==> config.mk <==
export PLATFORM = asap7
export DESIGN_NAME = id_ex_stage_flat
export DESIGN_NICKNAME = d
export VERILOG_FILES = /design/src/rtl/id_ex_stage_if.sv /design/src/rtl/id_ex_stage.sv /design/src/flat_wrapper.sv
export SDC_FILE = /design/constraint.sdc
export NUM_CORES = 1
export LEC_CHECK = 0
export ABC_CLOCK_PERIOD_IN_PS = 345
export BUFFER_PORTS_ARGS = -buffer_cell BUFx2_ASAP7_75t_R
export CAP_MARGIN = 20
export CORE_ASPECT_RATIO = 1.25
export CORE_MARGIN = 2.5
export CORE_UTILIZATION = 54
export CORNER = TC
export DETAILED_ROUTE_END_ITERATION = 10
export PLACE_DENSITY_LB_ADDON = 0.2
export SYNTH_ARGS = -nofsm -noshare
export SYNTH_HDL_FRONTEND = slang
export SYNTH_SLANG_ARGS = --single-unit
==> constraint.sdc <==
# times in ps, capacitances in fF
create_clock -name clk -period 345 [get_ports clk]
set_input_delay 17.25 -clock clk [delete_from_list [all_inputs] [get_ports clk]]
set_output_delay 17.25 -clock clk [all_outputs]
set_load 1 [all_outputs]
==> src/rtl/id_ex_stage_if.sv <==
// Bus between decode, the ID/EX stage, the forwarding sources and the ALU.
// The master side drives decode, MEM/WB forwarding and pipeline control;
// the slave side (the stage) returns the stall request and the EX outputs.
interface id_ex_stage_if #(
    parameter int DATA_W     = 32,
    parameter int REG_ADDR_W = 5
) ();
    logic                  id_valid;
    logic [3:0]            id_alu_op;
    logic [REG_ADDR_W-1:0] id_rs;
    logic [REG_ADDR_W-1:0] id_rt;
    logic [REG_ADDR_W-1:0] id_rd;
    logic [DATA_W-1:0]     id_rs_val;
    logic [DATA_W-1:0]     id_rt_val;
    logic [DATA_W-1:0]     id_imm;
    logic                  id_use_imm;
    logic                  id_reg_write;
    logic                  id_mem_read;
    logic                  id_mem_write;
    logic                  exm_reg_write;
    logic [REG_ADDR_W-1:0] exm_rd;
    logic [DATA_W-1:0]     exm_result;
    logic                  wb_reg_write;
    logic [REG_ADDR_W-1:0] wb_rd;
    logic [DATA_W-1:0]     wb_data;
    logic                  flush;
    logic                  mem_stall;
    logic                  id_stall;
    logic                  ex_valid;
    logic                  ex_reg_write;
    logic                  ex_mem_read;
    logic                  ex_mem_write;
    logic [3:0]            ex_alu_op;
    logic [REG_ADDR_W-1:0] ex_rd;
    logic [DATA_W-1:0]     ex_arg1;
    logic [DATA_W-1:0]     ex_arg2;
    logic [DATA_W-1:0]     ex_store_data;

    modport master (
        output id_valid, id_alu_op, id_rs, id_rt, id_rd, id_rs_val, id_rt_val,
               id_imm, id_use_imm, id_reg_write, id_mem_read, id_mem_write,
               exm_reg_write, exm_rd, exm_result, wb_reg_write, wb_rd, wb_data,
               flush, mem_stall,
        input  id_stall, ex_valid, ex_reg_write, ex_mem_read, ex_mem_write,
               ex_alu_op, ex_rd, ex_arg1, ex_arg2, ex_store_data
    );

    modport slave (
        input  id_valid, id_alu_op, id_rs, id_rt, id_rd, id_rs_val, id_rt_val,
               id_imm, id_use_imm, id_reg_write, id_mem_read, id_mem_write,
               exm_reg_write, exm_rd, exm_result, wb_reg_write, wb_rd, wb_data,
               flush, mem_stall,
        output id_stall, ex_valid, ex_reg_write, ex_mem_read, ex_mem_write,
               ex_alu_op, ex_rd, ex_arg1, ex_arg2, ex_store_data
    );
endinterface

==> src/rtl/id_ex_stage.sv <==
// ID/EX pipeline register of the MIPS core. Captures the decoded instruction
// (with writeback bypass on the register-file read data), forwards MEM/WB
// results into the ALU operands, and inserts a bubble on load-use hazards.
module id_ex_stage #(
    parameter int         DATA_W      = 32,
    parameter int         REG_ADDR_W  = 5,
    // Encoding of ALUOP_ADD_U from defs.v; used as the harmless bubble op.
    parameter logic [3:0] ALUOP_ADD_U = 4'h0
) (
    input  logic         clk,
    input  logic         rst_n,
    id_ex_stage_if.slave bus
);
    localparam logic [REG_ADDR_W-1:0] ZERO_REG = {REG_ADDR_W{1'b0}};
    localparam logic [DATA_W-1:0]     ZERO_DAT = {DATA_W{1'b0}};

    typedef struct packed {
        logic                  valid;
        logic [3:0]            op;
        logic [REG_ADDR_W-1:0] rs;
        logic [REG_ADDR_W-1:0] rt;
        logic [REG_ADDR_W-1:0] rd;
        logic [DATA_W-1:0]     rs_val;
        logic [DATA_W-1:0]     rt_val;
        logic [DATA_W-1:0]     imm;
        logic                  use_imm;
        logic                  reg_write;
        logic                  mem_read;
        logic                  mem_write;
    } ex_t;

    ex_t  r_ex;
    ex_t  w_ex_nxt;
    ex_t  w_capture;
    logic w_hazard;
    logic [DATA_W-1:0] w_fwd_rs;
    logic [DATA_W-1:0] w_fwd_rt;

    // Empty slot. Source indices are cleared too so a bubble never forwards.
    function automatic ex_t f_bubble();
        ex_t b;
        b.valid     = 1'b0;
        b.op        = ALUOP_ADD_U;
        b.rs        = ZERO_REG;
        b.rt        = ZERO_REG;
        b.rd        = ZERO_REG;
        b.rs_val    = ZERO_DAT;
        b.rt_val    = ZERO_DAT;
        b.imm       = ZERO_DAT;
        b.use_imm   = 1'b0;
        b.reg_write = 1'b0;
        b.mem_read  = 1'b0;
        b.mem_write = 1'b0;
        return b;
    endfunction

    // Operand forwarding: r0 is hard-wired, MEM wins over WB.
    function automatic logic [DATA_W-1:0] f_fwd(
        input logic [REG_ADDR_W-1:0] r,
        input logic [DATA_W-1:0]     stored,
        input logic                  m_we,
        input logic [REG_ADDR_W-1:0] m_rd,
        input logic [DATA_W-1:0]     m_res,
        input logic                  w_we,
        input logic [REG_ADDR_W-1:0] w_rd,
        input logic [DATA_W-1:0]     w_dat
    );
        logic [DATA_W-1:0] v;
        if (r == ZERO_REG) begin
            v = stored;
        end else if (m_we && (m_rd == r)) begin
            v = m_res;
        end else if (w_we && (w_rd == r)) begin
            v = w_dat;
        end else begin
            v = stored;
        end
        return v;
    endfunction

    // Load in EX whose destination is read by the instruction in decode.
    assign w_hazard = r_ex.valid & r_ex.mem_read & (r_ex.rd != ZERO_REG) &
                      bus.id_valid &
                      ((r_ex.rd == bus.id_rs) |
                       ((r_ex.rd == bus.id_rt) & ~bus.id_use_imm));

    // Build the decode capture (with WB bypass) and pick the next EX contents.
    always_comb begin
        w_capture           = f_bubble();
        w_capture.valid     = 1'b1;
        w_capture.op        = bus.id_alu_op;
        w_capture.rs        = bus.id_rs;
        w_capture.rt        = bus.id_rt;
        w_capture.rd        = bus.id_rd;
        w_capture.imm       = bus.id_imm;
        w_capture.use_imm   = bus.id_use_imm;
        w_capture.reg_write = bus.id_reg_write;
        w_capture.mem_read  = bus.id_mem_read;
        w_capture.mem_write = bus.id_mem_write;
        if (bus.wb_reg_write && (bus.wb_rd != ZERO_REG) && (bus.wb_rd == bus.id_rs)) begin
            w_capture.rs_val = bus.wb_data;
        end else begin
            w_capture.rs_val = bus.id_rs_val;
        end
        if (bus.wb_reg_write && (bus.wb_rd != ZERO_REG) && (bus.wb_rd == bus.id_rt)) begin
            w_capture.rt_val = bus.wb_data;
        end else begin
            w_capture.rt_val = bus.id_rt_val;
        end

        if (bus.mem_stall) begin
            w_ex_nxt = r_ex;
        end else if (bus.flush || w_hazard || !bus.id_valid) begin
            w_ex_nxt = f_bubble();
        end else begin
            w_ex_nxt = w_capture;
        end
    end

    // EX pipeline register.
    always_ff @(posedge clk or negedge rst_n) begin
        if (!rst_n) begin
            r_ex <= f_bubble();
        end else begin
            r_ex <= w_ex_nxt;
        end
    end

    assign w_fwd_rs = f_fwd(r_ex.rs, r_ex.rs_val, bus.exm_reg_write, bus.exm_rd,
                            bus.exm_result, bus.wb_reg_write, bus.wb_rd, bus.wb_data);
    assign w_fwd_rt = f_fwd(r_ex.rt, r_ex.rt_val, bus.exm_reg_write, bus.exm_rd,
                            bus.exm_result, bus.wb_reg_write, bus.wb_rd, bus.wb_data);

    assign bus.id_stall      = bus.mem_stall | (w_hazard & ~bus.flush);
    assign bus.ex_valid      = r_ex.valid;
    assign bus.ex_reg_write  = r_ex.reg_write;
    assign bus.ex_mem_read   = r_ex.mem_read;
    assign bus.ex_mem_write  = r_ex.mem_write;
    assign bus.ex_alu_op     = r_ex.op;
    assign bus.ex_rd         = r_ex.rd;
    assign bus.ex_arg1       = w_fwd_rs;
    assign bus.ex_arg2       = r_ex.use_imm ? r_ex.imm : w_fwd_rt;
    assign bus.ex_store_data = w_fwd_rt;
endmodule

==> src/flat_wrapper.sv <==
// flat-port wrapper written by rule: the top's interface ports become plain ports
module id_ex_stage_flat 
#(
    parameter int         DATA_W      = 32,
    parameter int         REG_ADDR_W  = 5,
                                                                           
    parameter logic [3:0] ALUOP_ADD_U = 4'h0
)
  (clk, rst_n, bus_id_valid, bus_id_alu_op, bus_id_rs, bus_id_rt, bus_id_rd, bus_id_rs_val, bus_id_rt_val, bus_id_imm, bus_id_use_imm, bus_id_reg_write, bus_id_mem_read, bus_id_mem_write, bus_exm_reg_write, bus_exm_rd, bus_exm_result, bus_wb_reg_write, bus_wb_rd, bus_wb_data, bus_flush, bus_mem_stall, bus_id_stall, bus_ex_valid, bus_ex_reg_write, bus_ex_mem_read, bus_ex_mem_write, bus_ex_alu_op, bus_ex_rd, bus_ex_arg1, bus_ex_arg2, bus_ex_store_data);
  id_ex_stage_if #(.DATA_W(DATA_W), .REG_ADDR_W(REG_ADDR_W)) bus_i ();
  input  logic clk;
  input  logic rst_n;
  input wire logic [$bits(bus_i.id_valid)-1:0] bus_id_valid;
  input wire logic [$bits(bus_i.id_alu_op)-1:0] bus_id_alu_op;
  input wire logic [$bits(bus_i.id_rs)-1:0] bus_id_rs;
  input wire logic [$bits(bus_i.id_rt)-1:0] bus_id_rt;
  input wire logic [$bits(bus_i.id_rd)-1:0] bus_id_rd;
  input wire logic [$bits(bus_i.id_rs_val)-1:0] bus_id_rs_val;
  input wire logic [$bits(bus_i.id_rt_val)-1:0] bus_id_rt_val;
  input wire logic [$bits(bus_i.id_imm)-1:0] bus_id_imm;
  input wire logic [$bits(bus_i.id_use_imm)-1:0] bus_id_use_imm;
  input wire logic [$bits(bus_i.id_reg_write)-1:0] bus_id_reg_write;
  input wire logic [$bits(bus_i.id_mem_read)-1:0] bus_id_mem_read;
  input wire logic [$bits(bus_i.id_mem_write)-1:0] bus_id_mem_write;
  input wire logic [$bits(bus_i.exm_reg_write)-1:0] bus_exm_reg_write;
  input wire logic [$bits(bus_i.exm_rd)-1:0] bus_exm_rd;
  input wire logic [$bits(bus_i.exm_result)-1:0] bus_exm_result;
  input wire logic [$bits(bus_i.wb_reg_write)-1:0] bus_wb_reg_write;
  input wire logic [$bits(bus_i.wb_rd)-1:0] bus_wb_rd;
  input wire logic [$bits(bus_i.wb_data)-1:0] bus_wb_data;
  input wire logic [$bits(bus_i.flush)-1:0] bus_flush;
  input wire logic [$bits(bus_i.mem_stall)-1:0] bus_mem_stall;
  output wire logic [$bits(bus_i.id_stall)-1:0] bus_id_stall;
  output wire logic [$bits(bus_i.ex_valid)-1:0] bus_ex_valid;
  output wire logic [$bits(bus_i.ex_reg_write)-1:0] bus_ex_reg_write;
  output wire logic [$bits(bus_i.ex_mem_read)-1:0] bus_ex_mem_read;
  output wire logic [$bits(bus_i.ex_mem_write)-1:0] bus_ex_mem_write;
  output wire logic [$bits(bus_i.ex_alu_op)-1:0] bus_ex_alu_op;
  output wire logic [$bits(bus_i.ex_rd)-1:0] bus_ex_rd;
  output wire logic [$bits(bus_i.ex_arg1)-1:0] bus_ex_arg1;
  output wire logic [$bits(bus_i.ex_arg2)-1:0] bus_ex_arg2;
  output wire logic [$bits(bus_i.ex_store_data)-1:0] bus_ex_store_data;
  assign bus_i.id_valid = bus_id_valid;
  assign bus_i.id_alu_op = bus_id_alu_op;
  assign bus_i.id_rs = bus_id_rs;
  assign bus_i.id_rt = bus_id_rt;
  assign bus_i.id_rd = bus_id_rd;
  assign bus_i.id_rs_val = bus_id_rs_val;
  assign bus_i.id_rt_val = bus_id_rt_val;
  assign bus_i.id_imm = bus_id_imm;
  assign bus_i.id_use_imm = bus_id_use_imm;
  assign bus_i.id_reg_write = bus_id_reg_write;
  assign bus_i.id_mem_read = bus_id_mem_read;
  assign bus_i.id_mem_write = bus_id_mem_write;
  assign bus_i.exm_reg_write = bus_exm_reg_write;
  assign bus_i.exm_rd = bus_exm_rd;
  assign bus_i.exm_result = bus_exm_result;
  assign bus_i.wb_reg_write = bus_wb_reg_write;
  assign bus_i.wb_rd = bus_wb_rd;
  assign bus_i.wb_data = bus_wb_data;
  assign bus_i.flush = bus_flush;
  assign bus_i.mem_stall = bus_mem_stall;
  assign bus_id_stall = bus_i.id_stall;
  assign bus_ex_valid = bus_i.ex_valid;
  assign bus_ex_reg_write = bus_i.ex_reg_write;
  assign bus_ex_mem_read = bus_i.ex_mem_read;
  assign bus_ex_mem_write = bus_i.ex_mem_write;
  assign bus_ex_alu_op = bus_i.ex_alu_op;
  assign bus_ex_rd = bus_i.ex_rd;
  assign bus_ex_arg1 = bus_i.ex_arg1;
  assign bus_ex_arg2 = bus_i.ex_arg2;
  assign bus_ex_store_data = bus_i.ex_store_data;
  id_ex_stage #(.DATA_W(DATA_W), .REG_ADDR_W(REG_ADDR_W), .ALUOP_ADD_U(ALUOP_ADD_U)) u_core (.clk(clk), .rst_n(rst_n), .bus(bus_i));
endmodule
==> summary.md, run 1 <==
The via count of the routed design came out at 14582. The tools report the max-capacitance violation count as 0. The via density per instance is 8.039.

The run gives 2 as the maximum clock path buffer count. The number of different library cells used by synthesis comes to 33. Of all nets on the critical path, the largest fanout is 11. Setup repair after global routing could not meet its margin everywhere. The later pin in the worst-skew pair is clocked with a latency of 85 ps. The busiest metal layer after global routing was M3.

The region available for standard cell placement spans 228.7 um^2. The data arrival at the endpoint of the critical path came out at 411 ps. The number of hold violations in the final report was 0. The final worst slack was -83.28 ps. Measured along the x axis, the die boundary spans 18.73 um.

At the end of routability-driven placement, the weighted congestion stood at 0.5942. Counting the fill cells in the layout gives 932. Total power for the finished layout comes to 1.183 mW. The final-report max-slew violation count is 0. For this design the top-level I/O count stands at 310. Buffers placed on the I/O ports in this run total 309. Global routing used 27.36% of the available M2 tracks.

After clock tree synthesis, the clock-pin slew on the worst setup and hold paths is 15 ps. Aggregate global-route resource usage: 14.77%. For the wire length of the first global-routing pass, the log shows 7511 um.

Share of final-layout standard cells stronger than drive strength 1: 56.04%. The y dimension of the die is 22.16 um. TritonCTS built the clock tree.

The tools report the number of iterations in the first detailed-routing pass as 4. 0 antenna diodes ended up in the layout. The run gives 1002 um as the M4 wirelength from detailed routing. The type of the worst min-delay path is in -> reg. For this run, the post-layout net count is 1877. Entering global routing, the biggest net connects 121 pins. The switching part of the total power works out to 33.50%.

The run finished, with violations left. The relative contribution of combinational cells to total power is 34.9%, and the M4 track demand over resource is 6.348%. Timing would allow up to 2.335 GHz. The sequential group share of total power was 25.5%. From synthesis to final layout, the design area changed by 51.55%. The run gives 909 as the number of cells produced by synthesis. The internal power of the cells totals 786.7 uW. The critical path endpoint category was an output pin. The number of clock buffers added by TritonCTS is 17.

The transition time at the pin with the least slew margin works out to 260.8 ps. At the worst endpoint, the required time is 328 ps. The tools report the number of nets still failing antenna checks after routing as 0.

The run gives 127.3 um^2 as the area of the mapped netlist. Number of levels the H-tree was split into: 4. In this run, the number of DRC markers left after iteration 0 of detailed routing was 535. Counting flops and latches in the post-synthesis netlist gives 120. The synthesized area per cell came out at 0.1400 um^2. After detailed routing, the M3 layer carries 2784 um of wire.

The setup path with the least slack is of type reg -> out. The detailed-route wire length was 5521 um. Prior to clock tree synthesis, the placed netlist has a worst setup slack of 6.062 ps. The final reports fail on negative setup slack. For this block, wires on M2 add up to 1361 um. The portion of the post-synthesis area used by sequential elements came out at 35.75%.

For this design the ratio of total power to cell area is 6136 nW/um^2. The number of setup violations in the final report is 107, and the total net switching power is 396.4 uW. Leaving out fill and tap cells, the most frequent cells in the layout are 571 x BUFx2_ASAP7_75t_R, 151 x AO32x1_ASAP7_75t_R, 128 x BUFx3_ASAP7_75t_R. The final critical path takes up 124.1% of the cycle. For the final database, setup skew stands at 5.374 ps. Across the VDD grid, the largest voltage drop is 3.889 mV. The wire-length estimate of the detail-placed layout is 3502 um.

The run gives 31.98% as the M3 usage in global routing. The number of warnings reported in the yosys synthesis log was 1. For this configuration, the core starts out at a cell density of 55.64%. The tools report the overflow left after global routing as 0. The average detailed-routed wire length per instance came out at 3.044 um.

The area of the die came out at 415.1 um^2. CTS placed an instance of BUFx4_ASAP7_75t_R at the clock tree root. The tree built by TritonCTS fans out to 120 sinks. The run gives 62 as the row count. The library cell used most frequently in the layout, excluding fill and tap cells, is BUFx2_ASAP7_75t_R. The routed design could run at a clock period as short as 428.3 ps. The share of power burned in the clock network was 39.5%; the leakage power total was 169.7 nW. The number of global-route vias before repair came out at 12432.

The worst setup path is launched from a register. The tools report the relative slew slack as 18.49%. After detailed routing, the number of remaining DRC violations is 0.
[metrics by stage]
| step | std cells | hold slack (ps) | util, % | area [um^2] | TNS (ps) |
|---|---|---|---|---|---|
| 2_1_floorplan | 1028 | -3.913 | - | 132.5 | 0 |
| 4_1_cts | 1730 | -23.55 | 80.69 | 184.5 | -6311 |
| 5_1_grt | 1814 | -0.1281 | 84.32 | 192.9 | -7729 |
| 6_report | 1814 | 2.556 | 84.32 | 192.9 | -6845 |
| 3_5_place_dp | 1382 | 44.30 | 66.95 | 153.1 | 0 |
| 3_3_place_gp | 1382 | 43.96 | 66.95 | 153.1 | 0 |
[critical path, cell delays in order, from the launching register on]
cell                     delay, ps
DFFASRHQNx1_ASAP7_75t_R         77
XNOR2x1_ASAP7_75t_R             34
OR4x1_ASAP7_75t_R               39
OA211x2_ASAP7_75t_R             44
BUFx6f_ASAP7_75t_R              28
AO32x1_ASAP7_75t_R              35
AO222x2_ASAP7_75t_R             45
BUFx3_ASAP7_75t_R               21
[cell type report]
cell class / count / area [um^2] / area share (%)
Clock buffer: 24 / 4.534 / 2.351
Clock inverter: 8 / 0.6853 / 0.3553
Inverter: 123 / 5.380 / 2.790
Multi-Input combinational cell: 551 / 67.58 / 35.04
Sequential cell: 120 / 45.49 / 23.59
Tap cell: 124 / 3.616 / 1.875
Tie cell: 120 / 5.249 / 2.722
Timing Repair Buffer: 744 / 60.32 / 31.28
[repair_timing]
item                                    4_1_cts  5_1_grt
gates resized for setup                     123       69
endpoints found under the setup margin       97      117
setup buffers                                14       16
pin swaps                                    12       16
hold buffers                                290       67
gates cloned                                 12        5
endpoints found under the hold margin       239       31
[registers in the layout, summed over array words and instances, names as in the netlist]
name,cells
u_core.r_ex,107
u_core.bus.ex_rd,5
u_core.bus.ex_alu_op,4
u_core.bus.ex_mem_read,1
u_core.bus.ex_mem_write,1
u_core.bus.ex_reg_write,1
u_core.bus.ex_valid,1
[final timing paths]
path	start	end	slack, ps	cells past startpoint
max	u_core.r_ex[108]$_DFFE_PN0N_	bus_ex_arg2[31]	-83	7
max reg2reg	u_core.bus.ex_rd[2]$_DFFE_PN0N_	u_core.r_ex[35]$_DFFE_PN0N_	-9	8
min in group asynchronous	rst_n	u_core.r_ex[27]$_DFFE_PN0N_	12	6
max in group asynchronous	rst_n	u_core.r_ex[79]$_DFFE_PN0N_	216	7
min	bus_wb_data[15]	u_core.r_ex[51]$_DFFE_PN0N_	3	4
min reg2reg	u_core.r_ex[99]$_DFFE_PN0N_	u_core.r_ex[99]$_DFFE_PN0N_	68	2
[kinds of logic (layout without fill, tap and decap cells)]
group           Yosys count  after routing  share of synthesized area, %
compound gates          351            351                         36.06
xor+xnor                 40             40                         5.156
simple gates            160            160                         11.58
flops                   120            120                         35.75
other cells               1            120                       0.03437
buf+inv                 237            899                         11.42
[cell usage after synthesis]
master | n | area (um^2)
AND3x1_ASAP7_75t_R | 98 | 8.573
AOI21x1_ASAP7_75t_R | 1 | 0.1166
BUFx2_ASAP7_75t_R | 84 | 6.124
OAI21x1_ASAP7_75t_R | 2 | 0.2333
OR3x1_ASAP7_75t_R | 1 | 0.08748
DFFASRHQNx1_ASAP7_75t_R | 120 | 45.49
AO31x2_ASAP7_75t_R | 32 | 7.465
NAND3x1_ASAP7_75t_R | 1 | 0.1604
TIEHIx1_ASAP7_75t_R | 1 | 0.04374
AND5x2_ASAP7_75t_R | 2 | 0.5832
AND4x1_ASAP7_75t_R | 3 | 0.3062
BUFx3_ASAP7_75t_R | 23 | 2.012
AO222x2_ASAP7_75t_R | 31 | 5.424
XOR2x1_ASAP7_75t_R | 3 | 0.5249
XNOR2x2_ASAP7_75t_R | 17 | 2.726
BUFx6f_ASAP7_75t_R | 7 | 1.021
AND5x1_ASAP7_75t_R | 3 | 0.3499
XNOR2x1_ASAP7_75t_R | 7 | 1.225
OR5x1_ASAP7_75t_R | 3 | 0.3499
OR4x1_ASAP7_75t_R | 3 | 0.3062
AO21x1_ASAP7_75t_R | 65 | 5.686
AO32x1_ASAP7_75t_R | 151 | 17.61
AND2x2_ASAP7_75t_R | 38 | 3.324
NOR2x1_ASAP7_75t_R | 1 | 0.08748
AO221x1_ASAP7_75t_R | 1 | 0.1458
AOI22x1_ASAP7_75t_R | 1 | 0.1458
NAND2x1_ASAP7_75t_R | 4 | 0.3499
AO22x2_ASAP7_75t_R | 20 | 2.916
INVx1_ASAP7_75t_R | 123 | 5.380
OR2x2_ASAP7_75t_R | 3 | 0.2624
AO22x1_ASAP7_75t_R | 45 | 5.905
XOR2x2_ASAP7_75t_R | 13 | 2.085
OA211x2_ASAP7_75t_R | 2 | 0.2333
[per-layer routing]
metal / vias up / part of all wire [%]
M6: 0 / 0.091
M5: 4 / 6.6
M2: 7462 / 25
M3: 1935 / 50
M1: 4886 / -
M4: 295 / 18
M7: - / 0
[power groups by stage]
stage / Sequential [mW] / Clock (mW) / Combinational [mW]
after floorplan: 0.307 / 0 / 0.188
after global placement: 0.307 / 0 / 0.299
after detailed placement: 0.308 / 0 / 0.300
after CTS: 0.302 / 0.463 / 0.377
after global routing: 0.303 / 0.480 / 0.425
final: 0.302 / 0.468 / 0.413
(Power assumes the default switching activity.)
==> run 2: changes to the inputs <==
- CELL_PAD_IN_SITES_DETAIL_PLACEMENT: default -> 1
- CELL_PAD_IN_SITES_GLOBAL_PLACEMENT: default -> 2
- CORE_UTILIZATION: 54 -> 34
- PLACE_DENSITY: default -> 0.79
- PLACE_DENSITY_LB_ADDON: 0.2 -> default
==> run 2 against run 1 <==
The flow still finishes with violations (negative setup slack). Die area is 43% higher. First-iteration DRC count is 31% lower. Sequential share of layout area is 0.75 points higher. Fmax is 2.3% higher. Critical path depth stayed put. Clock-buffer cell count is 2 lower. Routed wire length is 6.4% higher. Sequential power hardly changed. Combinational power is 5.3% lower. Register-to-register slack better by 12 ps. Final cell count is 4.0% lower. Flip-flop and latch count stayed put.
==> summary.md, run 2 (same netlist as run 1, synthesis figures left out) <==
The checks that failed: negative setup slack. For the aggregate global-route resource usage, the log shows 11.40%. The sequential group share of total power is 23.5%.

The HPWL after detailed placement is 4012 um. For the overflow left after global routing, the log shows 0. The share of final-layout standard cells stronger than drive strength 1 is 52.90%, and the starting utilization of the core area is 34.63%.

The register with the most flip-flops in the final layout is u_core.r_ex. The routed layout has 13497 vias. The wire length of the first global-routing pass was 8202 um. After detailed routing, the wire length on M2 is 1872 um. The clock period minus worst slack works out to 418.8 ps.

The top cell types in the final layout, fill and taps aside, are 501 x BUFx2_ASAP7_75t_R, 151 x AO32x1_ASAP7_75t_R, 123 x INVx1_ASAP7_75t_R. The maximum fanout encountered on the critical timing path is 9, and the via density per instance is 7.748. The number of hold violations in the final report was 0. The congestion estimate from routability-driven global placement came to 0.5949. After floorplanning, the core was divided into 79 placement rows. Across the run, the number of max-cap violations was 0. The final worst slack is -73.81 ps, and the switching part of the total power is 32.61%. The tools report the number of primary I/O pins as 310.

The post-layout total power was 1.286 mW. The area growth from synthesis to layout is 46.91%. The worst clock skew is 6.318 ps, and the final-report max-slew violation count is 0. The average detailed-routed wire length per instance was 3.371 um; the achievable clock frequency was 2.388 GHz. The logs give 120 for the number of sinks on the clock net and 17 for the number of buffers inserted during clock tree synthesis. The tools report the number of diodes as 0. The power per cell area came out at 6881 nW/um^2. The number of flip-flops in the largest register was 107; the number of fill cells in the layout was 2635. The worst hold slack came out at 2.536 ps.

Pin count of the biggest net entering global routing: 121. Critical path endpoint category: an output pin. The worst pin sits at a relative slew slack of 43.53%. The H-tree was split into 4 levels.

Of the total power, combinational logic draws 30.4%. The tools report the layout net count as 1771. The count of buffers added on input and output ports is 309. Internal power comes to 866.8 uW.

The logs give 2 for the maximum clock path buffer count and 97 for the number of setup violations in the final report. The detailed-route wire length is 5873 um. The die is 26.63 um tall.

The first TritonRoute pass finished after 4 iterations. In this run the standard cell core region covers 367.4 um^2. For the pin with the worst max-slew slack, the measured transition is 180.7 ps. The tree is rooted in a BUFx8_ASAP7_75t_R. The die covers 593.9 um^2. The library cell used most frequently in the layout, excluding fill and tap cells, is BUFx2_ASAP7_75t_R. Number of global-route vias before repair: 12462.

The kind of launch point of the worst setup path was a register. Setup repair after global routing could not meet its margin everywhere. In the detailed route, the total length drawn on M4 is 696 um. Measured along the x axis, the die boundary spans 22.30 um. Type of the worst min-delay path: in -> reg.

The number of design rule violations left after detail routing came out at 0. For this design the static power due to leakage is 160.2 nW. The post-place setup slack came out at 4.150 ps. The clock network accounts for 46.1% of the total power. The run finished, with violations left. Across the VDD grid, the largest voltage drop is 4.478 mV.

Data arrives at the worst endpoint at 402 ps. Summed over all nets, the switching power comes to 419.4 uW. For the amount of wire on M3 after detailed routing, the log shows 2790 um. STA puts the critical path data required time at 328 ps.

The clock-pin slew on the worst setup and hold paths works out to 12 ps. For the setup slack of the most critical reg-to-reg path, the log shows 2 ps. Dividing the final minimum period by the clock period gives 121.4%.

The path type of the worst setup path was reg -> out. The later pin in the worst-skew pair is clocked with a latency of 80 ps. TritonCTS built the clock tree. After the first detailed-routing iteration, the DRC count stood at 367. The number of nets still failing antenna checks after routing was 0.
==> run 2: changes by cell type in the layout (fill, tap and decap cells not counted), sizes merged <==
| cell | delta |
|---|---|
| BUF | -108 |
| INV | +2 |
==> run 2: metrics by stage <==
step	TNS (ps)	cell area, um^2	cells	util, %
5_1_grt	-6747	186.9	1742	50.88
2_1_floorplan	0	132.5	1028	-
4_1_cts	-5721	186.1	1736	50.64
3_3_place_gp	0	154.7	1415	42.11
3_5_place_dp	0	154.7	1415	42.11
6_report	-5681	186.9	1742	50.88
==> run 2: path summary, 6_finish.rpt <==
path	cells past startpoint	from	to
worst max-delay path	7	u_core.r_ex[108]$_DFFE_PN0N_	bus_ex_arg2[26]
worst min-delay path	4	bus_id_rs_val[27]	u_core.r_ex[95]$_DFFE_PN0N_
worst max register to register	7	u_core.bus.ex_rd[3]$_DFFE_PN0N_	u_core.r_ex[88]$_DFFE_PN0N_
worst min register to register	2	u_core.r_ex[77]$_DFFE_PN0N_	u_core.r_ex[77]$_DFFE_PN0N_
max in group asynchronous	5	rst_n	u_core.bus.ex_rd[1]$_DFFE_PN0N_
min in group asynchronous	5	rst_n	u_core.r_ex[36]$_DFFE_PN0N_
==> run 2: worst max-delay path, stage by stage, from the launching register on <==
cell and delay (ps):
DFFASRHQNx1_ASAP7_75t_R 74, XNOR2x1_ASAP7_75t_R 33, OR4x1_ASAP7_75t_R 37, OA211x2_ASAP7_75t_R 44, BUFx3_ASAP7_75t_R 32, AO32x1_ASAP7_75t_R 35
AO222x2_ASAP7_75t_R 42, BUFx2_ASAP7_75t_R 22
==> run 2: final cells by class <==
type | count | area (um^2) | area share, %
Multi-Input combinational cell | 551 | 67.68 | 36.20
Timing Repair Buffer | 638 | 51.70 | 27.66
Tie cell | 120 | 5.249 | 2.808
Tap cell | 158 | 4.607 | 2.465
Clock buffer | 22 | 6.007 | 3.213
Clock inverter | 10 | 0.8311 | 0.4445
Inverter | 123 | 5.380 | 2.878
Sequential cell | 120 | 45.49 | 24.33
==> run 2: power groups by stage <==
stage,Combinational (mW),Sequential [mW],Clock (mW)
3_3_place_gp,0.306,0.308,0
2_1_floorplan,0.188,0.307,0
3_5_place_dp,0.308,0.308,0
6_report,0.391,0.302,0.593
5_1_grt,0.407,0.303,0.613
4_1_cts,0.386,0.302,0.598
==> run 2: layer usage <==
layer  vias up  part of all wire (%)  global-route usage, %
M3        1101                    48                  22.94
M2        7487                    32                  21.74
M1        4673                     -                      -
M6           0                     0                      0
M4         236                    12                  4.876
M7           -                     0                      0
M5           0                   8.8                  6.421
==> run 2: what timing repair did <==
item	CTS	global route
gates resized for setup	122	16
setup endpoints to repair	97	144
hold buffers	269	1
endpoints found under the hold margin	154	1
setup buffers	11	5
pin swaps	26	11
gates cloned	9	1
==> run 3: changes to the inputs <==
- ABC_CLOCK_PERIOD_IN_PS: 345 -> 384
- CORE_UTILIZATION: 34 -> 31
- PLACE_DENSITY: 0.79 -> 0.76
- clock period: 345 -> 384 ps (I/O delays scaled with it)
==> run 3 against run 2 <==
The flow still finishes with violations (negative setup slack). Cell area is 1.5% lower. Hold slack better by 0.80 ps. Clock power is 6.7% lower. Critical path depth stayed put. Sequential power is 10% lower. Register-to-register slack better by 12 ps. Via count is 0.64% lower. Critical path type unchanged. Critical endpoint is now bus_ex_arg2[28]. Largest power group unchanged.
==> summary.md, run 3 (same netlist as run 1, synthesis figures left out) <==
The number of cells on the worst hold path was 4; the number of sinks on the clock net was 120. For the worst setup path, the data arrival time is 402 ps. The amount of wire on M3 after detailed routing came out at 2777 um.

The worst hold path belongs to the class in -> reg. The tools report the final design utilization as 45.55%. The switching part of the total power came out at 31.37%. The horizontal die dimension is 23.12 um, and the final-report max-slew violation count is 0. The logs give 12425 for the number of global-route vias before repair and 0 for the number of hold violations in the final report. The total overflow left after global routing is 0. The tools report the number of primary I/O pins as 310. The top cell types in the final layout, fill and taps aside, are 444 x BUFx2_ASAP7_75t_R, 151 x AO32x1_ASAP7_75t_R, 123 x INVx1_ASAP7_75t_R. Combinational logic is responsible for 29.4% of the overall power. After layout, the worst path uses 109.6% of the clock period. The core region is 404.2 um^2. The area growth from synthesis to layout is 44.68%. Counting flops per register, the top entry is u_core.r_ex. At the end of the flow, the number of nets in the layout was 1727. In the final layout, the share of cells above drive strength 1 is 52.28%. At the end of routability-driven placement, the weighted congestion stood at 0.5852. The detailed-route wire length was 5866 um. Achievable clock frequency: 2.376 GHz. Via density per instance: 7.870. In this run the static leakage power is 158.5 nW. The run gives 0 as the number of nets still failing antenna checks after routing. The floorplan has 83 rows. The number of cells on the worst reg-to-reg path is 7. Across the run, the number of max-cap violations was 0. Number of levels the H-tree was split into: 4. Walking the worst path, the cells encountered are XNOR2x1 > OR4x1 > OA211x2 > BUFx6f > AO32x1 > AO222x2 > BUFx3. Clock latency on the worst-skew pair, taken at its later pin, is 80 ps. Along the worst path, the maximum fanout reaches 16. After clock tree synthesis, the clock-pin slew on the worst setup and hold paths is 13 ps.

Summing all flip-flop and latch instances after layout gives 45.49 um^2. The critical path is of the reg -> out type. Buffers placed on the I/O ports in this run total 309. Detailed-routing wirelength on M2: 1960 um.

Before antenna repair, the detailed router went through 4 iterations. Hold timing on the final database bottoms out at a slack of 3.338 ps. Summing all multi-input logic gate instances after layout gives 67.69 um^2. For the internal portion of total power, the log shows 802.1 uW. The y dimension of the die works out to 27.65 um. Setup violations remaining at the end of the flow were counted as 96. In the global route stage, overall resource usage came out at 10.59%. After detailed routing, the average wire length per cell comes to 3.442 um. The flow ran to the end, but the final reports show violations. For this design the ratio of total power to cell area is 6349 nW/um^2. The highest ir drop seen on vdd was 3.920 mV. The first global-routing pass estimated 8225 um of wire. The checks that failed: negative setup slack.

Setup repair after global routing could not meet its margin everywhere. Number of flip-flops in the largest register: 107. Among all stages on the critical path, the largest delay is contributed by DFFASRHQNx1_ASAP7_75t_R. Counting along the longest clock path gives a buffer depth of 2. Entering global routing, the biggest net connects 121 pins. The run gives 1.663% as the relative slew slack. Detailed placement finished with a half-perimeter wire length of 3959 um. At the pin with the least slew margin, the transition time is 314.7 ps. The number of diodes came out at 0. STA puts the critical path data required time at 365 ps. For this block, the via count after detailed routing is 13410.

In the routed design, unresolved DRC markers number 0. In this run the power spent charging and discharging nets is 366.7 uW. The final worst slack is -36.90 ps, and the sequential group share of total power is 23.2%. STA classifies the critical path startpoint as a register. Clock skew on the completed layout was measured at 7.278 ps. TritonCTS built the clock tree. Commonest non-fill, non-tap cell in the layout: BUFx2_ASAP7_75t_R. The area of the die was 639.3 um^2; the violation count after the first detailed-route iteration was 395. The number of buffers inserted during clock tree synthesis was 17; the starting utilization of the core area was 31.48%.

The clock network is responsible for 47.3% of the overall power. The filler cells instantiated in the layout total 2726. After detailed routing, the M4 layer carries 655 um of wire. The critical path endpoint category is an output pin. For the finished layout, the period the worst path requires is 420.9 ps. The tree is rooted in a BUFx8_ASAP7_75t_R. On the worst path, the slowest cell contributes a delay of 75 ps.
-- run 3: worst max-delay path: cells and delay by family (launching register included) --
kind / cells / cell delay [ps]
buf+inv: 2 / 50
compound gates: 3 / 123
simple gates: 1 / 38
flops: 1 / 75
xor+xnor: 1 / 30
-- run 3: cell type report --
class                           instances  share of cell area [%]
Timing Repair Buffer                  594                   26.28
Inverter                              123                   2.922
Tie cell                              120                   2.851
Sequential cell                       120                   24.71
Clock inverter                          5                  0.2217
Clock buffer                           25                   3.619
Tap cell                              166                   2.629
Multi-Input combinational cell        551                   36.77
-- run 3: metrics by stage --
stage	cells	setup WS [ps]	TNS, ps	area [um^2]	total power [mW]
after global placement	1418	36.59	0	153.9	0.5523
final	1704	-36.90	-1989	184.1	1.169
after CTS	1703	-39.26	-2457	183.6	1.169
after floorplan	1028	77.78	0	132.5	0.4444
after global routing	1704	-45.80	-3123	184.1	1.201
after detailed placement	1418	35.94	0	153.9	0.5535
-- run 3: worst paths after layout --
kind                                                 start                          end  slack [ps]
max                           u_core.r_ex[105]$_DFFE_PN0N_              bus_ex_arg2[28]         -37
min reg2reg                    u_core.r_ex[98]$_DFFE_PN0N_  u_core.r_ex[98]$_DFFE_PN0N_          68
min                                      bus_id_rs_val[18]  u_core.r_ex[86]$_DFFE_PN0N_           3
max reg2reg                u_core.bus.ex_rd[3]$_DFFE_PN0N_  u_core.r_ex[12]$_DFFE_PN0N_          14
max in group asynchronous                            rst_n  u_core.r_ex[25]$_DFFE_PN0N_         272
min in group asynchronous                            rst_n  u_core.r_ex[11]$_DFFE_PN0N_          13
-- run 3: repair_timing --
item	4_1_cts	5_1_grt
hold endpoints to repair	239	0
pin swaps	6	8
gates cloned	10	1
resized for setup	156	16
endpoints found under the setup margin	96	96
setup buffers	14	0
hold buffers	231	0
-- run 3: power by group through the flow --
stage               clock, mW  sequential, mW  combinational, mW
finish                  0.553           0.271              0.344
floorplan                   0           0.275              0.169
global route            0.571           0.272              0.358
CTS                     0.558           0.271              0.340
detailed placement          0           0.277              0.277
global placement            0           0.276              0.276
-- run 3: metal layers --
metal / track usage, % / vias up
M7: 0 / -
M6: 0 / 0
M5: 5.608 / 2
M4: 4.185 / 249
M3: 21.24 / 1090
M2: 20.80 / 7484
M1: - / 4585
